$ cat src/rtl/iiitb_r2_bm_arbiter.sv
// Arbiter/sequencer sharing one 4-bit radix-2 Booth multiplier among NREQ requesters.
// Define BM_ARB_FIXED_PRIO_EN for fixed lowest-index priority; default is round-robin.
module iiitb_r2_bm_arbiter #(
    parameter int unsigned NREQ       = 4,
    parameter int unsigned MUL_CYCLES = 4
) (
    input  logic              clk,
    input  logic              reset,
    input  logic [NREQ-1:0]   req_valid,
    input  logic [4*NREQ-1:0] req_m,
    input  logic [4*NREQ-1:0] req_q,
    output logic [NREQ-1:0]   req_ready,
    output logic              rsp_valid,
    output logic [2:0]        rsp_id,
    output logic [7:0]        rsp_p,
    input  logic              rsp_ready,
    output logic              mul_load,
    output logic [3:0]        mul_m,
    output logic [3:0]        mul_q,
    input  logic [7:0]        mul_p,
    output logic              busy
);
    typedef enum logic [1:0] {IDLE, LOAD, RUN, RESP} state_t;

    state_t     state_q, state_d;
    logic [3:0] cnt_q, cnt_d;
    logic [2:0] gnt_id_q, gnt_id_d;
    logic       mul_load_q, mul_load_d;
    logic [3:0] mul_m_q, mul_m_d;
    logic [3:0] mul_q_q, mul_q_d;
    logic       rsp_valid_q, rsp_valid_d;
    logic [2:0] rsp_id_q, rsp_id_d;
    logic [7:0] rsp_p_q, rsp_p_d;
    logic       busy_q, busy_d;
    logic       gnt_any;
    logic [2:0] gnt_idx;

`ifdef BM_ARB_FIXED_PRIO_EN
    always_comb begin
        gnt_any = 1'b0;
        gnt_idx = '0;
        for (int k = int'(NREQ) - 1; k >= 0; k--) begin
            if (req_valid[k]) begin
                gnt_any = 1'b1;
                gnt_idx = 3'(k);
            end
        end
    end
`else
    logic [2:0]      rr_ptr_q, rr_ptr_d;
    logic [NREQ-1:0] rot;
    logic [3:0]      sum;

    // Rotate requests so the search starts at bit 0, then map back to an absolute index.
    always_comb begin
        gnt_any = 1'b0;
        gnt_idx = '0;
        sum     = '0;
        rot     = NREQ'({req_valid, req_valid} >> rr_ptr_q);
        for (int unsigned k = 0; k < NREQ; k++) begin
            if (!gnt_any && rot[k]) begin
                gnt_any = 1'b1;
                sum     = {1'b0, rr_ptr_q} + 4'(k);
                if (sum >= 4'(NREQ)) sum = sum - 4'(NREQ);
                gnt_idx = sum[2:0];
            end
        end
    end
`endif

    assign req_ready = (state_q == IDLE && gnt_any && !reset) ? (NREQ'(1) << gnt_idx) : '0;

    always_comb begin
        state_d     = state_q;
        cnt_d       = cnt_q;
        gnt_id_d    = gnt_id_q;
        mul_load_d  = mul_load_q;
        mul_m_d     = mul_m_q;
        mul_q_d     = mul_q_q;
        rsp_valid_d = rsp_valid_q;
        rsp_id_d    = rsp_id_q;
        rsp_p_d     = rsp_p_q;
        busy_d      = busy_q;
`ifndef BM_ARB_FIXED_PRIO_EN
        rr_ptr_d    = rr_ptr_q;
`endif
        unique case (state_q)
            IDLE: begin
                if (gnt_any) begin
                    state_d    = LOAD;
                    gnt_id_d   = gnt_idx;
                    mul_m_d    = 4'(req_m >> {gnt_idx, 2'b00});
                    mul_q_d    = 4'(req_q >> {gnt_idx, 2'b00});
                    mul_load_d = 1'b1;
                    busy_d     = 1'b1;
`ifndef BM_ARB_FIXED_PRIO_EN
                    rr_ptr_d   = (32'(gnt_idx) == NREQ - 1) ? '0 : gnt_idx + 3'd1;
`endif
                end
            end
            LOAD: begin
                state_d    = RUN;
                mul_load_d = 1'b0;
                cnt_d      = 4'(MUL_CYCLES - 1);
            end
            RUN: begin
                if (cnt_q == '0) begin
                    state_d     = RESP;
                    rsp_p_d     = mul_p;
                    rsp_id_d    = gnt_id_q;
                    rsp_valid_d = 1'b1;
                end else begin
                    cnt_d = cnt_q - 4'd1;
                end
            end
            RESP: begin
                if (rsp_ready) begin
                    state_d     = IDLE;
                    rsp_valid_d = 1'b0;
                    busy_d      = 1'b0;
                end
            end
            default: state_d = IDLE;
        endcase
    end

    always_ff @(posedge clk or posedge reset) begin
        if (reset) begin
            state_q     <= IDLE;
            cnt_q       <= '0;
            gnt_id_q    <= '0;
            mul_load_q  <= 1'b0;
            mul_m_q     <= '0;
            mul_q_q     <= '0;
            rsp_valid_q <= 1'b0;
            rsp_id_q    <= '0;
            rsp_p_q     <= '0;
            busy_q      <= 1'b0;
`ifndef BM_ARB_FIXED_PRIO_EN
            rr_ptr_q    <= '0;
`endif
        end else begin
            state_q     <= state_d;
            cnt_q       <= cnt_d;
            gnt_id_q    <= gnt_id_d;
            mul_load_q  <= mul_load_d;
            mul_m_q     <= mul_m_d;
            mul_q_q     <= mul_q_d;
            rsp_valid_q <= rsp_valid_d;
            rsp_id_q    <= rsp_id_d;
            rsp_p_q     <= rsp_p_d;
            busy_q      <= busy_d;
`ifndef BM_ARB_FIXED_PRIO_EN
            rr_ptr_q    <= rr_ptr_d;
`endif
        end
    end

    assign mul_load  = mul_load_q;
    assign mul_m     = mul_m_q;
    assign mul_q     = mul_q_q;
    assign rsp_valid = rsp_valid_q;
    assign rsp_id    = rsp_id_q;
    assign rsp_p     = rsp_p_q;
    assign busy      = busy_q;

endmodule

$ cat config.mk
export PLATFORM = ihp-sg13g2
export DESIGN_NAME = iiitb_r2_bm_arbiter
export DESIGN_NICKNAME = d
export VERILOG_FILES = /design/src/rtl/iiitb_r2_bm_arbiter.sv
export SDC_FILE = /design/constraint.sdc
export NUM_CORES = 1
export LEC_CHECK = 0
export BUFFER_PORTS_ARGS = -buffer_cell sg13g2_buf_2
export CORE_AREA = 20 20 106 118
export DETAILED_ROUTE_END_ITERATION = 8
export DIE_AREA = 0 0 126 138
export PLACE_DENSITY = 0.68
export SYNTH_ARGS = -nofsm -noshare
export SYNTH_HDL_FRONTEND = slang
export SYNTH_SLANG_ARGS = --single-unit
$ cat constraint.sdc
create_clock -name clk -period 2.5 [get_ports clk]
set_input_delay 0 -clock clk [delete_from_list [all_inputs] [get_ports clk]]
set_output_delay 0 -clock clk [all_outputs]
set_load 0.005 [all_outputs]
$ cat ihp-sg13g2_excerpts/config.mk
# Some lines of ihp-sg13g2/config.mk
# A value set with ?= is a default, which the design's own settings replace.
export DONT_USE_CELLS += \
sg13g2_lgcp_1 \
sg13g2_sighold \
sg13g2_slgcp_1 \
sg13g2_dfrbp_2
export IO_PLACER_V ?= Metal2
export IO_PLACER_H ?= Metal3
export MIN_ROUTING_LAYER    ?= Metal2
export MAX_ROUTING_LAYER    ?= Metal5
$ cat ihp-sg13g2_excerpts/tech.lef
# Some lines of ihp-sg13g2/lef/sg13g2_tech.lef
LAYER Metal1
  TYPE ROUTING ;
  DIRECTION HORIZONTAL ;
  PITCH 0.42 ;
  WIDTH 0.16 ;
END Metal1
LAYER Metal2
  TYPE ROUTING ;
  DIRECTION VERTICAL ;
  PITCH 0.48 ;
  WIDTH 0.20 ;
END Metal2
LAYER Metal3
  TYPE ROUTING ;
  DIRECTION HORIZONTAL ;
  PITCH 0.42 ;
  WIDTH 0.20 ;
END Metal3
LAYER Metal4
  TYPE ROUTING ;
  DIRECTION VERTICAL ;
  PITCH 0.48 ;
  WIDTH 0.20 ;
END Metal4
LAYER Metal5
  TYPE ROUTING ;
  DIRECTION HORIZONTAL ;
  PITCH 0.42 ;
  WIDTH 0.20 ;
END Metal5
# Some lines of ihp-sg13g2/lef/sg13g2_stdcell.lef
SITE CoreSite
  CLASS CORE ;
  SIZE 0.48 BY 3.78 ;
END CoreSite
$ cat ihp-sg13g2_excerpts/setRC.tcl
# Some lines of ihp-sg13g2/setRC.tcl
# Resistance in kohm and capacitance in pF, per um of wire. Final timing uses extracted values instead.
set_layer_rc -layer Metal2 -resistance 2.53519E-03 -capacitance 1.69121E-04
set_layer_rc -layer Metal3 -resistance 1.54329E-03 -capacitance 1.82832E-04
set_layer_rc -layer Metal4 -resistance 6.31424E-04 -capacitance 1.66454E-04
set_layer_rc -layer Metal5 -resistance 6.84051E-04 -capacitance 8.57431E-05
set_wire_rc -signal -resistance 2.07259E-03 -capacitance 1.73072E-04
set_wire_rc -clock -resistance 2.48603E-03 -capacitance 1.44812E-04
$ cat ihp-sg13g2_excerpts/cells.lib
/* An excerpt, not the whole library; the values are those that the flow read. Cells: for some kinds
   of gate, the type with the most total area after synthesis of run 1. Some cells of the worst
   setup path after synthesis of run 1 are included. Some of that path's arcs have their delay
   table, with only the index points near the path's slews and loads. Where several tables fit an
   arc's edges, the slowest sets its delay; tables that set no delay on this path are left out.
   Other cells, attributes and tables are omitted. */
/* ihp-sg13g2/lib/sg13g2_stdcell_typ_1p20V_25C.lib */
library (sg13g2_stdcell_typ_1p20V_25C) {
  delay_model : table_lookup;
  capacitive_load_unit (1,pf);
  leakage_power_unit : "1pW";
  time_unit : "1ns";
  voltage_unit : "1V";
  input_threshold_pct_fall : 50;
  input_threshold_pct_rise : 50;
  nom_temperature : 25;
  nom_voltage : 1.2;
  output_threshold_pct_fall : 50;
  output_threshold_pct_rise : 50;
  slew_lower_threshold_pct_fall : 20;
  slew_lower_threshold_pct_rise : 20;
  slew_upper_threshold_pct_fall : 80;
  slew_upper_threshold_pct_rise : 80;
  operating_conditions (sg13g2_stdcell_typ_1p20V_25C) {
    process : 1;
    temperature : 25;
    voltage : 1.2;
  }
  lu_table_template (TIMING_DELAY_7x7ds1) {
    variable_1 : input_net_transition;
    variable_2 : total_output_net_capacitance;
  }
  cell (sg13g2_a221oi_1) {
    area : 14.5152;
    pin (Y) {
      direction : "output";
      function : "!((A1*A2)+(B1*B2)+C1)";
      timing () {
        related_pin : "B2";
        timing_sense : negative_unate;
        timing_type : combinational;
        when : "(A1 * !A2 * B1 * !C1)";
        cell_rise (TIMING_DELAY_7x7ds1) {
          index_1 ("0.0186, 0.0966, 0.174");
          index_2 ("0.001, 0.0234");
          values ( \
            "0.107336, 0.3069", \
            "0.136267, 0.33759", \
            "0.157489, 0.364341" \
          );
        }
      }
    }
    pin (A1) {
      direction : "input";
      capacitance : 0.00296655;
    }
    pin (A2) {
      direction : "input";
      capacitance : 0.00300247;
    }
    pin (B1) {
      direction : "input";
      capacitance : 0.00292453;
    }
    pin (B2) {
      direction : "input";
      capacitance : 0.00302059;
    }
    pin (C1) {
      direction : "input";
      capacitance : 0.0028559;
    }
  }
  cell (sg13g2_buf_8) {
    area : 23.5872;
    pin (X) {
      direction : "output";
      function : "A";
      timing () {
        related_pin : "A";
        timing_sense : positive_unate;
        timing_type : combinational;
        cell_rise (TIMING_DELAY_7x7ds1) {
          index_1 ("0.0186, 0.0966");
          index_2 ("0.001, 0.1872");
          values ( \
            "0.0558704, 0.128711", \
            "0.0936785, 0.167695" \
          );
        }
      }
    }
    pin (A) {
      direction : "input";
      capacitance : 0.00856578;
    }
  }
  cell (sg13g2_dfrbpq_1) {
    area : 48.9888;
    cell_leakage_power : 510.516;
    pin (Q) {
      direction : "output";
      function : "IQ";
      timing () {
        related_pin : "CLK";
        timing_sense : non_unate;
        timing_type : rising_edge;
        cell_rise (TIMING_DELAY_7x7ds1) {
          index_1 ("0.0186, 0.0966");
          index_2 ("0.0234, 0.039");
          values ( \
            "0.221556, 0.264872", \
            "0.259702, 0.303134" \
          );
        }
      }
    }
    pin (CLK) {
      direction : "input";
      capacitance : 0.00276968;
    }
    pin (D) {
      direction : "input";
      capacitance : 0.00141962;
    }
    pin (RESET_B) {
      direction : "input";
      capacitance : 0.00508666;
    }
    ff (IQ,IQN) {
      clear : "RESET_B'";
      clocked_on : "CLK";
      next_state : "D";
    }
  }
  cell (sg13g2_mux2_1) {
    area : 18.144;
    cell_leakage_power : 246.339;
    pin (X) {
      direction : "output";
      function : "(!S*A0)+(S*A1)";
    }
    pin (A0) {
      direction : "input";
      capacitance : 0.00278055;
    }
    pin (A1) {
      direction : "input";
      capacitance : 0.00288461;
    }
    pin (S) {
      direction : "input";
      capacitance : 0.00505031;
    }
  }
  cell (sg13g2_nand3b_1) {
    area : 12.7008;
    cell_leakage_power : 134.524;
    pin (Y) {
      direction : "output";
      function : "!(!A_N*B*C)";
    }
    pin (A_N) {
      direction : "input";
      capacitance : 0.00222256;
    }
    pin (B) {
      direction : "input";
      capacitance : 0.00297309;
    }
    pin (C) {
      direction : "input";
      capacitance : 0.00298984;
    }
  }
  cell (sg13g2_o21ai_1) {
    area : 9.072;
    cell_leakage_power : 126.64;
    pin (Y) {
      direction : "output";
      function : "!((A1+A2)*B1)";
      timing () {
        related_pin : "A1";
        timing_sense : negative_unate;
        timing_type : combinational;
        cell_fall (TIMING_DELAY_7x7ds1) {
          index_1 ("0.0186, 0.0966, 0.174");
          index_2 ("0.001, 0.0234");
          values ( \
            "0.0463427, 0.141384", \
            "0.0732122, 0.176555", \
            "0.089886, 0.206298" \
          );
        }
      }
    }
    pin (A1) {
      direction : "input";
      capacitance : 0.00337155;
    }
    pin (A2) {
      direction : "input";
      capacitance : 0.0033406;
    }
    pin (B1) {
      direction : "input";
      capacitance : 0.00320963;
    }
  }
  cell (sg13g2_or3_1) {
    area : 12.7008;
    pin (X) {
      direction : "output";
      function : "(A+B+C)";
      timing () {
        related_pin : "B";
        timing_sense : positive_unate;
        timing_type : combinational;
        cell_rise (TIMING_DELAY_7x7ds1) {
          index_1 ("0.0186, 0.0966, 0.174");
          index_2 ("0.001, 0.0234, 0.039");
          values ( \
            "0.0619402, 0.128653, 0.172164", \
            "0.100845, 0.168181, 0.211721", \
            "0.126526, 0.195142, 0.23864" \
          );
        }
      }
    }
    pin (A) {
      direction : "input";
      capacitance : 0.00259423;
    }
    pin (B) {
      direction : "input";
      capacitance : 0.00252763;
    }
    pin (C) {
      direction : "input";
      capacitance : 0.00240308;
    }
  }
}
The excerpt's cells in the synthesized netlist of run 1 --
Instances and area:
- dfrbpq_1 | count 31, area of all instances 1518.7 um^2
- o21ai_1 | count 26, area of all instances 235.9 um^2
- nand3b_1 | count 17, area of all instances 215.9 um^2
- mux2_1 | count 10, area of all instances 181.4 um^2
- a221oi_1 | count 10, area of all instances 145.2 um^2
- or3_1 | count 8, area of all instances 101.6 um^2
- buf_8 | count 3, area of all instances 70.8 um^2
- types not in the excerpt (22) | count 91, area of all instances 843.7 um^2
- all cells | count 196, area of all instances 3313.1 um^2

Worst setup path after synthesis of run 1, arc by arc --
No wires, ideal clock.
Launch: path type register to register, clock arrival at the launching flip-flop 0.0000 ns
Arc by arc:
- dfrbpq_1 | timing arc CLK to Q, transitions rise to rise, input slew 0.0000 ns, output load 0.0252 pF, cell delay 0.2174 ns
- nand2_2 | timing arc B to Y, transitions rise to fall, input slew 0.1103 ns, output load 0.0057 pF, cell delay 0.0716 ns
- a221oi_1 | timing arc B1 to Y, transitions fall to rise, input slew 0.0393 ns, output load 0.0039 pF, cell delay 0.1282 ns
- buf_4 | timing arc A to X, transitions rise to rise, input slew 0.1179 ns, output load 0.0364 pF, cell delay 0.1502 ns
- buf_8 | timing arc A to X, transitions rise to rise, input slew 0.0560 ns, output load 0.0286 pF, cell delay 0.0849 ns
- o21ai_1 | timing arc A1 to Y, transitions rise to fall, input slew 0.0293 ns, output load 0.0030 pF, cell delay 0.0584 ns
- a221oi_1 | timing arc B2 to Y, transitions fall to rise, input slew 0.0445 ns, output load 0.0026 pF, cell delay 0.1309 ns
- or3_1 | timing arc B to X, transitions rise to rise, input slew 0.1030 ns, output load 0.0014 pF, cell delay 0.1042 ns
At the end point: arrival 0.9459 ns, data required time 2.3842 ns, setup slack 1.4382 ns

==> results of run 1 <==
[worst min-delay path, delay by kind of cell]
kind / cells / cell delay, ns
buffers and inverters: 1 / 0.07
and+or+nand+nor: 2 / 0.14
[path summary, 6_finish.rpt]
| check | start | end | slack (ns) | cells after the start |
|---|---|---|---|---|
| setup / recovery | rr_ptr_q[1] | mul_q[3] | 1.0 | 7 |
| hold / removal | rsp_ready | state_q[0] | 0.04 | 3 |
| setup reg to reg | rr_ptr_q[1] | mul_q[3] | 1.0 | 7 |
| hold reg to reg | gnt_id_q[1] | gnt_id_q[1] | 0.28 | 2 |
| max in group asynchronous | reset | rsp_p[1] | 1.83 | 4 |
| min in group asynchronous | reset | mul_m[3] | 0.16 | 2 |
[power by group through the flow]
stage	sequential [mW]	combinational, mW	clock [mW]
after global routing	1.08	0.802	0.275
final	1.06	0.716	0.244
after CTS	1.07	0.727	0.251
after floorplan	1.05	0.502	0
after global placement	1.07	0.707	0
after detailed placement	1.07	0.717	0
[per-layer routing]
layer / GRT usage (%) / share of wire [%] / routed length, um / up-vias
Metal3: 10.2 / 46 / 3570 / 30
Metal5: 0 / 0 / 0 / -
Metal4: 0 / 2.1 / 166 / 0
Metal2: 15.7 / 52 / 4050 / 769
Metal1: - / - / - / 915
[state kept, by name, indices dropped and copies added (netlist names)]
signal     flops
busy           1
cnt_q          4
gnt_id_q       2
mul_load       1
mul_m          4
mul_q          4
rr_ptr_q       2
rsp_id         2
rsp_p          8
rsp_valid      1
state_q        2
[layout make-up]
type                       instances  share of cell area (%)
clock inverter                     1                   0.130
tie                                1                   0.174
sequential                        31                    36.4
inverter                           9                    1.17
multi-input combinational        139                    36.6
clock buffer                       9                    3.13
timing repair buffer             101                    22.4
[kinds of logic (layout without fill, tap and decap cells)]
group	count (synthesis)	count (layout)	synth area share, %
AOI/OAI and AO/OA	50	50	15.8
other	1	1	0.219
DFF	31	31	45.8
xor gates and xnor gates	1	1	0.438
buffers and inverters	25	120	7.83
and+or+nand+nor	78	78	24.4
muxes	10	10	5.48
[Yosys cell counts (3+ instances only)]
library cell  number
a21o_1             3
a21oi_1           10
a221oi_1          10
buf_1              3
buf_2              5
buf_4              5
buf_8              3
dfrbpq_1          31
inv_1              9
mux2_1            10
nand2_1            9
nand2b_1           5
nand3_1            7
nand3b_1          17
nor2_1             7
nor2b_1           10
nor4_1             5
o21ai_1           26
or3_1              8
[what timing repair did]
item / in CTS / in global routing
setup buffers: 0 / 0
hold endpoints to repair: 8 / 0
hold buffers: 8 / 0
==> results.json, run 1 <==
{
  "p_leak_nw": 265,
  "power.density_nw_per_um2": 485,
  "n_antenna_cell": 0,
  "p_sw_mw": 0.541,
  "synthCells": 196,
  "wire_per_inst_um": 26.7,
  "hold_class": "in2reg",
  "arrival_ns": 1.61,
  "drt_wl_total_mm": 7.78,
  "io_buffers": 71,
  "multi_input_area_um2": 1530,
  "initial_core_util_pct": 41.0,
  "dr.pass1.iters": 4,
  "drtIter0Drc": 87,
  "clk-insertion-delay-late_ns": 0.22,
  "worst_slew_pin_slew_ns": 0.366,
  "ys.flop_type": "dfrbpq_1",
  "seqCellArea_um2": 1520,
  "dr_total_vias": 1714,
  "grt_start_max_net_pins": 9,
  "vdd_ir_drop_max_mv": 2.39,
  "synth_top_area_share_pct": 45.8,
  "synthDistinctLibCells": 29,
  "clock_skew_ns": 0.00252,
  "power_mw": 2.02,
  "die_w_um": 126,
  "drv_slew": 0,
  "dp_cells": 273,
  "num_rows": 25,
  "netlist_top_cells_area": "dfrbpq_1, o21ai_1, nand3b_1, mux2_1, a221oi_1",
  "grt_antenna_before_repair": 0,
  "seqPwrFrac_pct": 52.6,
  "ant_nets": 0,
  "yosys.area.top_type": "dfrbpq_1",
  "crit_type": "reg2reg",
  "p_comb_share_pct": 35.4,
  "drc": 0,
  "cpLargestDelayFamily": "compound AO/OA/AOI/OAI gates",
  "core-area_um2": 8070,
  "setup-tns-final_ns": 0,
  "worst_slack_ns": 0.998,
  "grt_usage_pct": 6.31,
  "syn2layout_area_growth_pct": 26.0,
  "layout_commonest_cell": "buf_2",
  "setup.worst_path.end_class": "flop",
  "cts_resized": 0,
  "syn-cell-area_um2": 3310,
  "cp_max_fo": 8,
  "drv_fanout": 0,
  "cts.sinks": 31,
  "outcome": "finished, final reports clean",
  "die_area_um2": 17400,
  "globalplace.congestion": 0.572,
  "relSlewSlack_pct": 85.4,
  "critPathMaxStageDelay_ns": 0.32,
  "clk_path_buf_depth": 2,
  "cp.required_ns": 2.60,
  "synth_warnings": 1,
  "p_sw_share_pct": 26.7,
  "fin_area_um2": 4170,
  "instances_no_fill": 291,
  "rsz0062_at_grt": "no",
  "finalHoldViolations": 0,
  "io_pins": 73,
  "fin_crit_sh_pct": 60.1,
  "crit_path_start_kind": "flop",
  "grt_pass1_vias": 1863,
  "h-tree-depth": 3,
  "fmax_ghz": 0.666,
  "gr-total-overflow": 0,
  "clkPwrFrac_pct": 12.0,
  "avgSynthCellArea_um2": 16.9,
  "path_clk_slew_ns": 0.04,
  "postPlaceCellArea_um2": 3910,
  "nFillCells": 485,
  "numCtsBuffers": 9,
  "die_h_um": 138,
  "vias_per_cell": 5.89,
  "whs_ns": 0.0392,
  "post-place-ws_ns": 1.02,
  "synth_nets": 243,
  "cts_tree": "built",
  "p_int_mw": 1.48,
  "critPathSlowestCell": "a221oi_1",
  "ys_seq_elements": 31,
  "final_layout_size_suffix_gt1_share_pct": 29.6,
  "hpwlAfterDp_mm": 6.37,
  "grt_pass1_wl_mm": 12.1,
  "utilization_pct": 51.7,
  "fin_crit_ns": 1.50,
  "clock-root-buffer": "buf_4",
  "critPathBufInv": 2,
  "finalSetupViolations": 0,
  "final_cell_mix": "buf_2, dfrbpq_1, o21ai_1",
  "finalNetCount": 339,
  "ys_seq_area_share_pct": 45.8,
  "cap_violations": 0,
  "taps": 0,
  "path_cells": "nand2_2, a221oi_1, buf_1, buf_1, o21ai_1, a221oi_1, or3_1"
}
Power figures use the tool's default switching activity.
==> inputs of run 2 (changes only) <==
==> constraint.sdc (replaced) <==
create_clock -name clk -period 1.5 [get_ports clk]
set_input_delay 0 -clock clk [delete_from_list [all_inputs] [get_ports clk]]
set_output_delay 0 -clock clk [all_outputs]
set_load 0.005 [all_outputs]
==> results.json, run 2 (same netlist as run 1, synthesis figures left out) <==
{
  "vdd_ir_drop_max_mv": 7.03,
  "grt_pass1_wl_mm": 11.8,
  "vias_per_cell": 5.96,
  "clk-insertion-delay-late_ns": 0.22,
  "clock_skew_ns": 0.00250,
  "p_leak_nw": 262,
  "wl_metal2_mm": 4.01,
  "cp_max_fo": 8,
  "arrival_ns": 1.44,
  "hpwlAfterDp_mm": 6.31,
  "relSlewSlack_pct": 87.0,
  "r2r_slack_ns": 0.17,
  "power_mw": 3.39,
  "cap_violations": 0,
  "grt_pass1_vias": 1813,
  "final_layout_size_suffix_gt1_share_pct": 30.7,
  "core-area_um2": 8070,
  "fin_crit_ns": 1.33,
  "n_antenna_cell": 0,
  "cts_resized": 0,
  "wl_metal3_mm": 3.64,
  "fmax_ghz": 0.749,
  "rsz0062_at_grt": "no",
  "initial_core_util_pct": 41.0,
  "min_to": "state_q[0]",
  "setup-tns-final_ns": 0,
  "largest_register_ffs": 8,
  "cp.required_ns": 1.60,
  "io_pins": 73,
  "holdPathStages": 3,
  "io_buffers": 71,
  "grt_usage_pct": 6.20,
  "ant_nets": 0,
  "drc": 0,
  "finalSetupViolations": 0,
  "h-tree-depth": 3,
  "dr_total_vias": 1746,
  "die_h_um": 138,
  "num_rows": 25,
  "taps": 0,
  "path_clk_slew_ns": 0.04,
  "final_cell_mix": "buf_2, dfrbpq_1, o21ai_1",
  "grt_antenna_before_repair": 0,
  "r2r-end": "mul_q[3]",
  "worst_slew_pin_slew_ns": 0.325,
  "use_metal2_pct": 15.6,
  "syn2layout_area_growth_pct": 26.8,
  "nFillCells": 491,
  "finalNetCount": 341,
  "globalplace.congestion": 0.592,
  "layout_commonest_cell": "buf_2",
  "grtUsagemetal4_pct": 0,
  "grt.metal3_usage_pct": 9.86,
  "setup.worst_path.end_class": "flop",
  "grt_start_max_net_pins": 9,
  "dr.pass1.iters": 4,
  "cts_tree": "built",
  "die_area_um2": 17400,
  "crit_type": "reg2reg",
  "clk_path_buf_depth": 2,
  "numCtsBuffers": 9,
  "gr-total-overflow": 0,
  "reg2reg_from": "rr_ptr_q[1]",
  "rr_worst_depth": 6,
  "top_usage_layer": "Metal2",
  "finalHoldViolations": 0,
  "drtIter0Drc": 95,
  "die_w_um": 126,
  "worstHoldStart": "rsp_ready",
  "hold_class": "in2reg",
  "outcome": "finished, final reports clean",
  "drt_wl_total_mm": 7.75,
  "crit_path_start_kind": "flop",
  "power.density_nw_per_um2": 807,
  "seqCellArea_um2": 1520,
  "fin_crit_sh_pct": 89.0,
  "drv_slew": 0,
  "drv_fanout": 0,
  "clock-root-buffer": "buf_4",
  "wl_metal4_um": 95,
  "wire_per_inst_um": 26.4,
  "cts.sinks": 31,
  "multi_input_area_um2": 1530
}
-- run 2: cell types whose count changed in the layout (fill, tap and decap cells not counted), sizes merged --
| cell | previous run | this run |
|---|---|---|
| buf | 102 | 104 |
-- run 2: where the power goes --
group	total, mW	internal (mW)	switching (mW)
sequential	1.78	1.63	0.148
clock	0.408	0.221	0.187
combinational	1.20	0.632	0.573
-- run 2: worst max-delay path by stage --
stage | start | to | slack [ns] | cells after the start
after global routing | rr_ptr_q[1] | req_ready[1] | 0.01 | 6
final | rr_ptr_q[1] | mul_q[3] | 0.17 | 6
after detailed placement | rr_ptr_q[1] | mul_q[3] | 0.20 | 6
after global placement | rr_ptr_q[1] | mul_q[2] | 0.25 | 6
after floorplan | rr_ptr_q[1] | mul_m[2] | 0.44 | 7
after CTS | rr_ptr_q[1] | req_ready[0] | 0.19 | 6
-- run 2: layout make-up --
class | count | share of cell area (%)
multi-input cells | 139 | 36.4
flip-flops and latches | 31 | 36.2
repair buffers | 103 | 22.9
clock buffers | 9 | 3.11
inverters | 9 | 1.17
tie cells | 1 | 0.173
clock inverters | 1 | 0.130
-- run 2: through the flow --
step / utilization, % / hold WS [ns] / cells / worst slack [ns] / cell area (um2)
6_report: 52.0 / 0.0239 / 293 / 0.165 / 4200
5_1_grt: 52.0 / 0.0221 / 293 / 0.0125 / 4200
4_1_cts: 52.0 / 0.0155 / 293 / 0.189 / 4200
3_5_place_dp: 48.7 / 0.195 / 275 / 0.199 / 3930
3_3_place_gp: 48.7 / 0.194 / 275 / 0.251 / 3930
2_1_floorplan: - / 0.0304 / 196 / 0.438 / 3310
-- run 2: repair_timing --
item                       in CTS  in global routing
setup buffers                   0                  0
hold buffers                    8                  0
setup endpoints to repair       0                  0
hold endpoints to repair        8                  0
-- run 2: critical path: stages (launching register included) --
cell and delay (ns):
dfrbpq_1 0.26, nand2_2 0.09, a221oi_1 0.24, buf_1 0.22, o21ai_1 0.10, a221oi_1 0.19, or3_1 0.13
-- run 2: layer usage --
| metal | part of all wire [%] | up-vias |
|---|---|---|
| Metal5 | 0 | - |
| Metal4 | 1.2 | 0 |
| Metal3 | 47 | 27 |
| Metal2 | 52 | 797 |
| Metal1 | - | 922 |
==> inputs of run 3 (changes only) <==
--- a/config.mk
+++ b/config.mk
@@ -6,10 +6,11 @@
 export NUM_CORES = 1
 export LEC_CHECK = 0
 export BUFFER_PORTS_ARGS = -buffer_cell sg13g2_buf_2
-export CORE_AREA = 20 20 106 118
+export CORE_AREA = 20 20 104 116
+export CTS_BUF_LIST = sg13g2_buf_8 sg13g2_buf_16
 export DETAILED_ROUTE_END_ITERATION = 8
-export DIE_AREA = 0 0 126 138
-export PLACE_DENSITY = 0.68
+export DIE_AREA = 0 0 124 136
+export PLACE_DENSITY = 0.7
 export SYNTH_ARGS = -nofsm -noshare
 export SYNTH_HDL_FRONTEND = slang
 export SYNTH_SLANG_ARGS = --single-unit
==> results.json, run 3 (same netlist as run 1, synthesis figures left out) <==
{
  "io_buffers": 71,
  "final_layout_size_suffix_gt1_share_pct": 32.8,
  "grt_usage_pct": 6.43,
  "outcome": "finished, final reports clean",
  "rsz0062_at_grt": "no",
  "cts_resized": 0,
  "core-area_um2": 7580,
  "grt_pass1_wl_mm": 11.6,
  "relSlewSlack_pct": 91.5,
  "final_cell_mix": "buf_2, dfrbpq_1, o21ai_1",
  "post-place-ws_ns": 0.186,
  "dr.pass1.iters": 4,
  "power.density_nw_per_um2": 875,
  "drv_slew": 0,
  "arrival_ns": 1.33,
  "initial_core_util_pct": 43.7,
  "cts_setup_buffers": 0,
  "n_antenna_cell": 0,
  "wire_per_inst_um": 26.3,
  "rr_worst_depth": 8,
  "layout_commonest_cell": "buf_2",
  "hold_class": "in2reg",
  "finalNetCount": 335,
  "grt_antenna_before_repair": 0,
  "setup.worst_path.end_class": "output port",
  "die_w_um": 124,
  "gr-total-overflow": 0,
  "hpwlAfterDp_mm": 6.21,
  "clk-insertion-delay-late_ns": 0.17,
  "clk_path_buf_depth": 2,
  "crit_path_start_kind": "flop",
  "path_clk_slew_ns": 0.02,
  "vdd_ir_drop_max_mv": 10.3,
  "setup-tns-final_ns": 0,
  "critical_path.endpoint": "req_ready[3]",
  "fin_crit_ns": 1.33,
  "cts_tree": "built",
  "finalHoldViolations": 0,
  "grt_start_max_net_pins": 9,
  "dr_total_vias": 1736,
  "r2r_slack_ns": 0.19,
  "drc": 0,
  "globalplace.congestion": 0.589,
  "taps": 0,
  "numCtsBuffers": 9,
  "fin_crit_sh_pct": 88.6,
  "p_leak_nw": 239,
  "cts.sinks": 31,
  "cp.required_ns": 1.50,
  "largest_register_ffs": 8,
  "num_rows": 24,
  "worst_slew_pin_slew_ns": 0.213,
  "postCtsHoldBufs": 0,
  "h-tree-depth": 3,
  "io_pins": 73,
  "startpoint": "state_q[1]",
  "reg2reg_from": "rr_ptr_q[1]",
  "drtIter0Drc": 122,
  "worst_slack_ns": 0.172,
  "drv_fanout": 0,
  "die_area_um2": 16900,
  "clock_skew_ns": 0.00104,
  "ant_nets": 0,
  "fmax_ghz": 0.753,
  "finalSetupViolations": 0,
  "syn2layout_area_growth_pct": 26.8,
  "vias_per_cell": 6.05,
  "cap_violations": 0,
  "crit_type": "reg2out",
  "cp_max_fo": 8,
  "grt_pass1_vias": 1760,
  "r2r-end": "mul_q[2]",
  "drt_wl_total_mm": 7.54,
  "clock-root-buffer": "buf_8",
  "die_h_um": 136,
  "utilization_pct": 55.5
}
-- run 3: cell count changes in the layout (fill, tap and decap cells not counted) --
cell / delta
buf_1: -2
buf_2: +2
dlygate4sd3_1: -8
buf_8: +11
buf_4: -9
-- run 3: power by group --
part | internal [mW] | switching (mW)
clock | 0.440 | 0.222
combinational | 0.654 | 0.586
sequential | 1.63 | 0.138
total | 2.73 | 0.946
-- run 3: worst min-delay path by stage --
stage	startpoint	endpoint	slack, ns	cells past startpoint
after floorplan	reset	req_ready[0]	0.03	1
after global placement	mul_p[1]	rsp_p[1]	0.19	2
after detailed placement	mul_p[1]	rsp_p[1]	0.19	2
after CTS	mul_p[1]	rsp_p[1]	0.01	2
after global routing	mul_p[1]	rsp_p[1]	0.02	2
final	mul_p[1]	rsp_p[1]	0.02	2
-- run 3: worst max-delay path, stage by stage (launching register included) --
cell      delay (ns)
dfrbpq_1        0.24
inv_1           0.14
nand2_1         0.21
buf_2           0.16
buf_4           0.10
nor4_1          0.17
buf_2           0.13
-- run 3: final cells by class --
class / instances / area (um2)
inverter: 9 / 49.0
tie: 1 / 7.26
clock inverter: 1 / 5.44
clock buffer: 9 / 212
sequential: 31 / 1520
timing repair buffer: 97 / 882
multi-input combinational: 139 / 1530
fill: 421 / 3370
-- run 3: per-layer routing --
layer   vias up  share of wire (%)  GRT usage [%]  routed length, um
Metal1      914                  -              -                  -
Metal2      791                 48           15.6               3650
Metal3       29                 50           10.8               3750
Metal4        2                1.8              0                138
Metal5        -              0.027              0                  2
-- run 3: per-stage QoR --
stage	instances	hold WS (ns)	area, um2	power, mW
floorplan	196	0.0304	3310	2.59
global placement	277	0.193	3980	3.01
detailed placement	277	0.193	3980	3.03
CTS	287	0.0146	4200	3.71
global route	287	0.0219	4200	3.89
finish	287	0.0250	4200	3.68
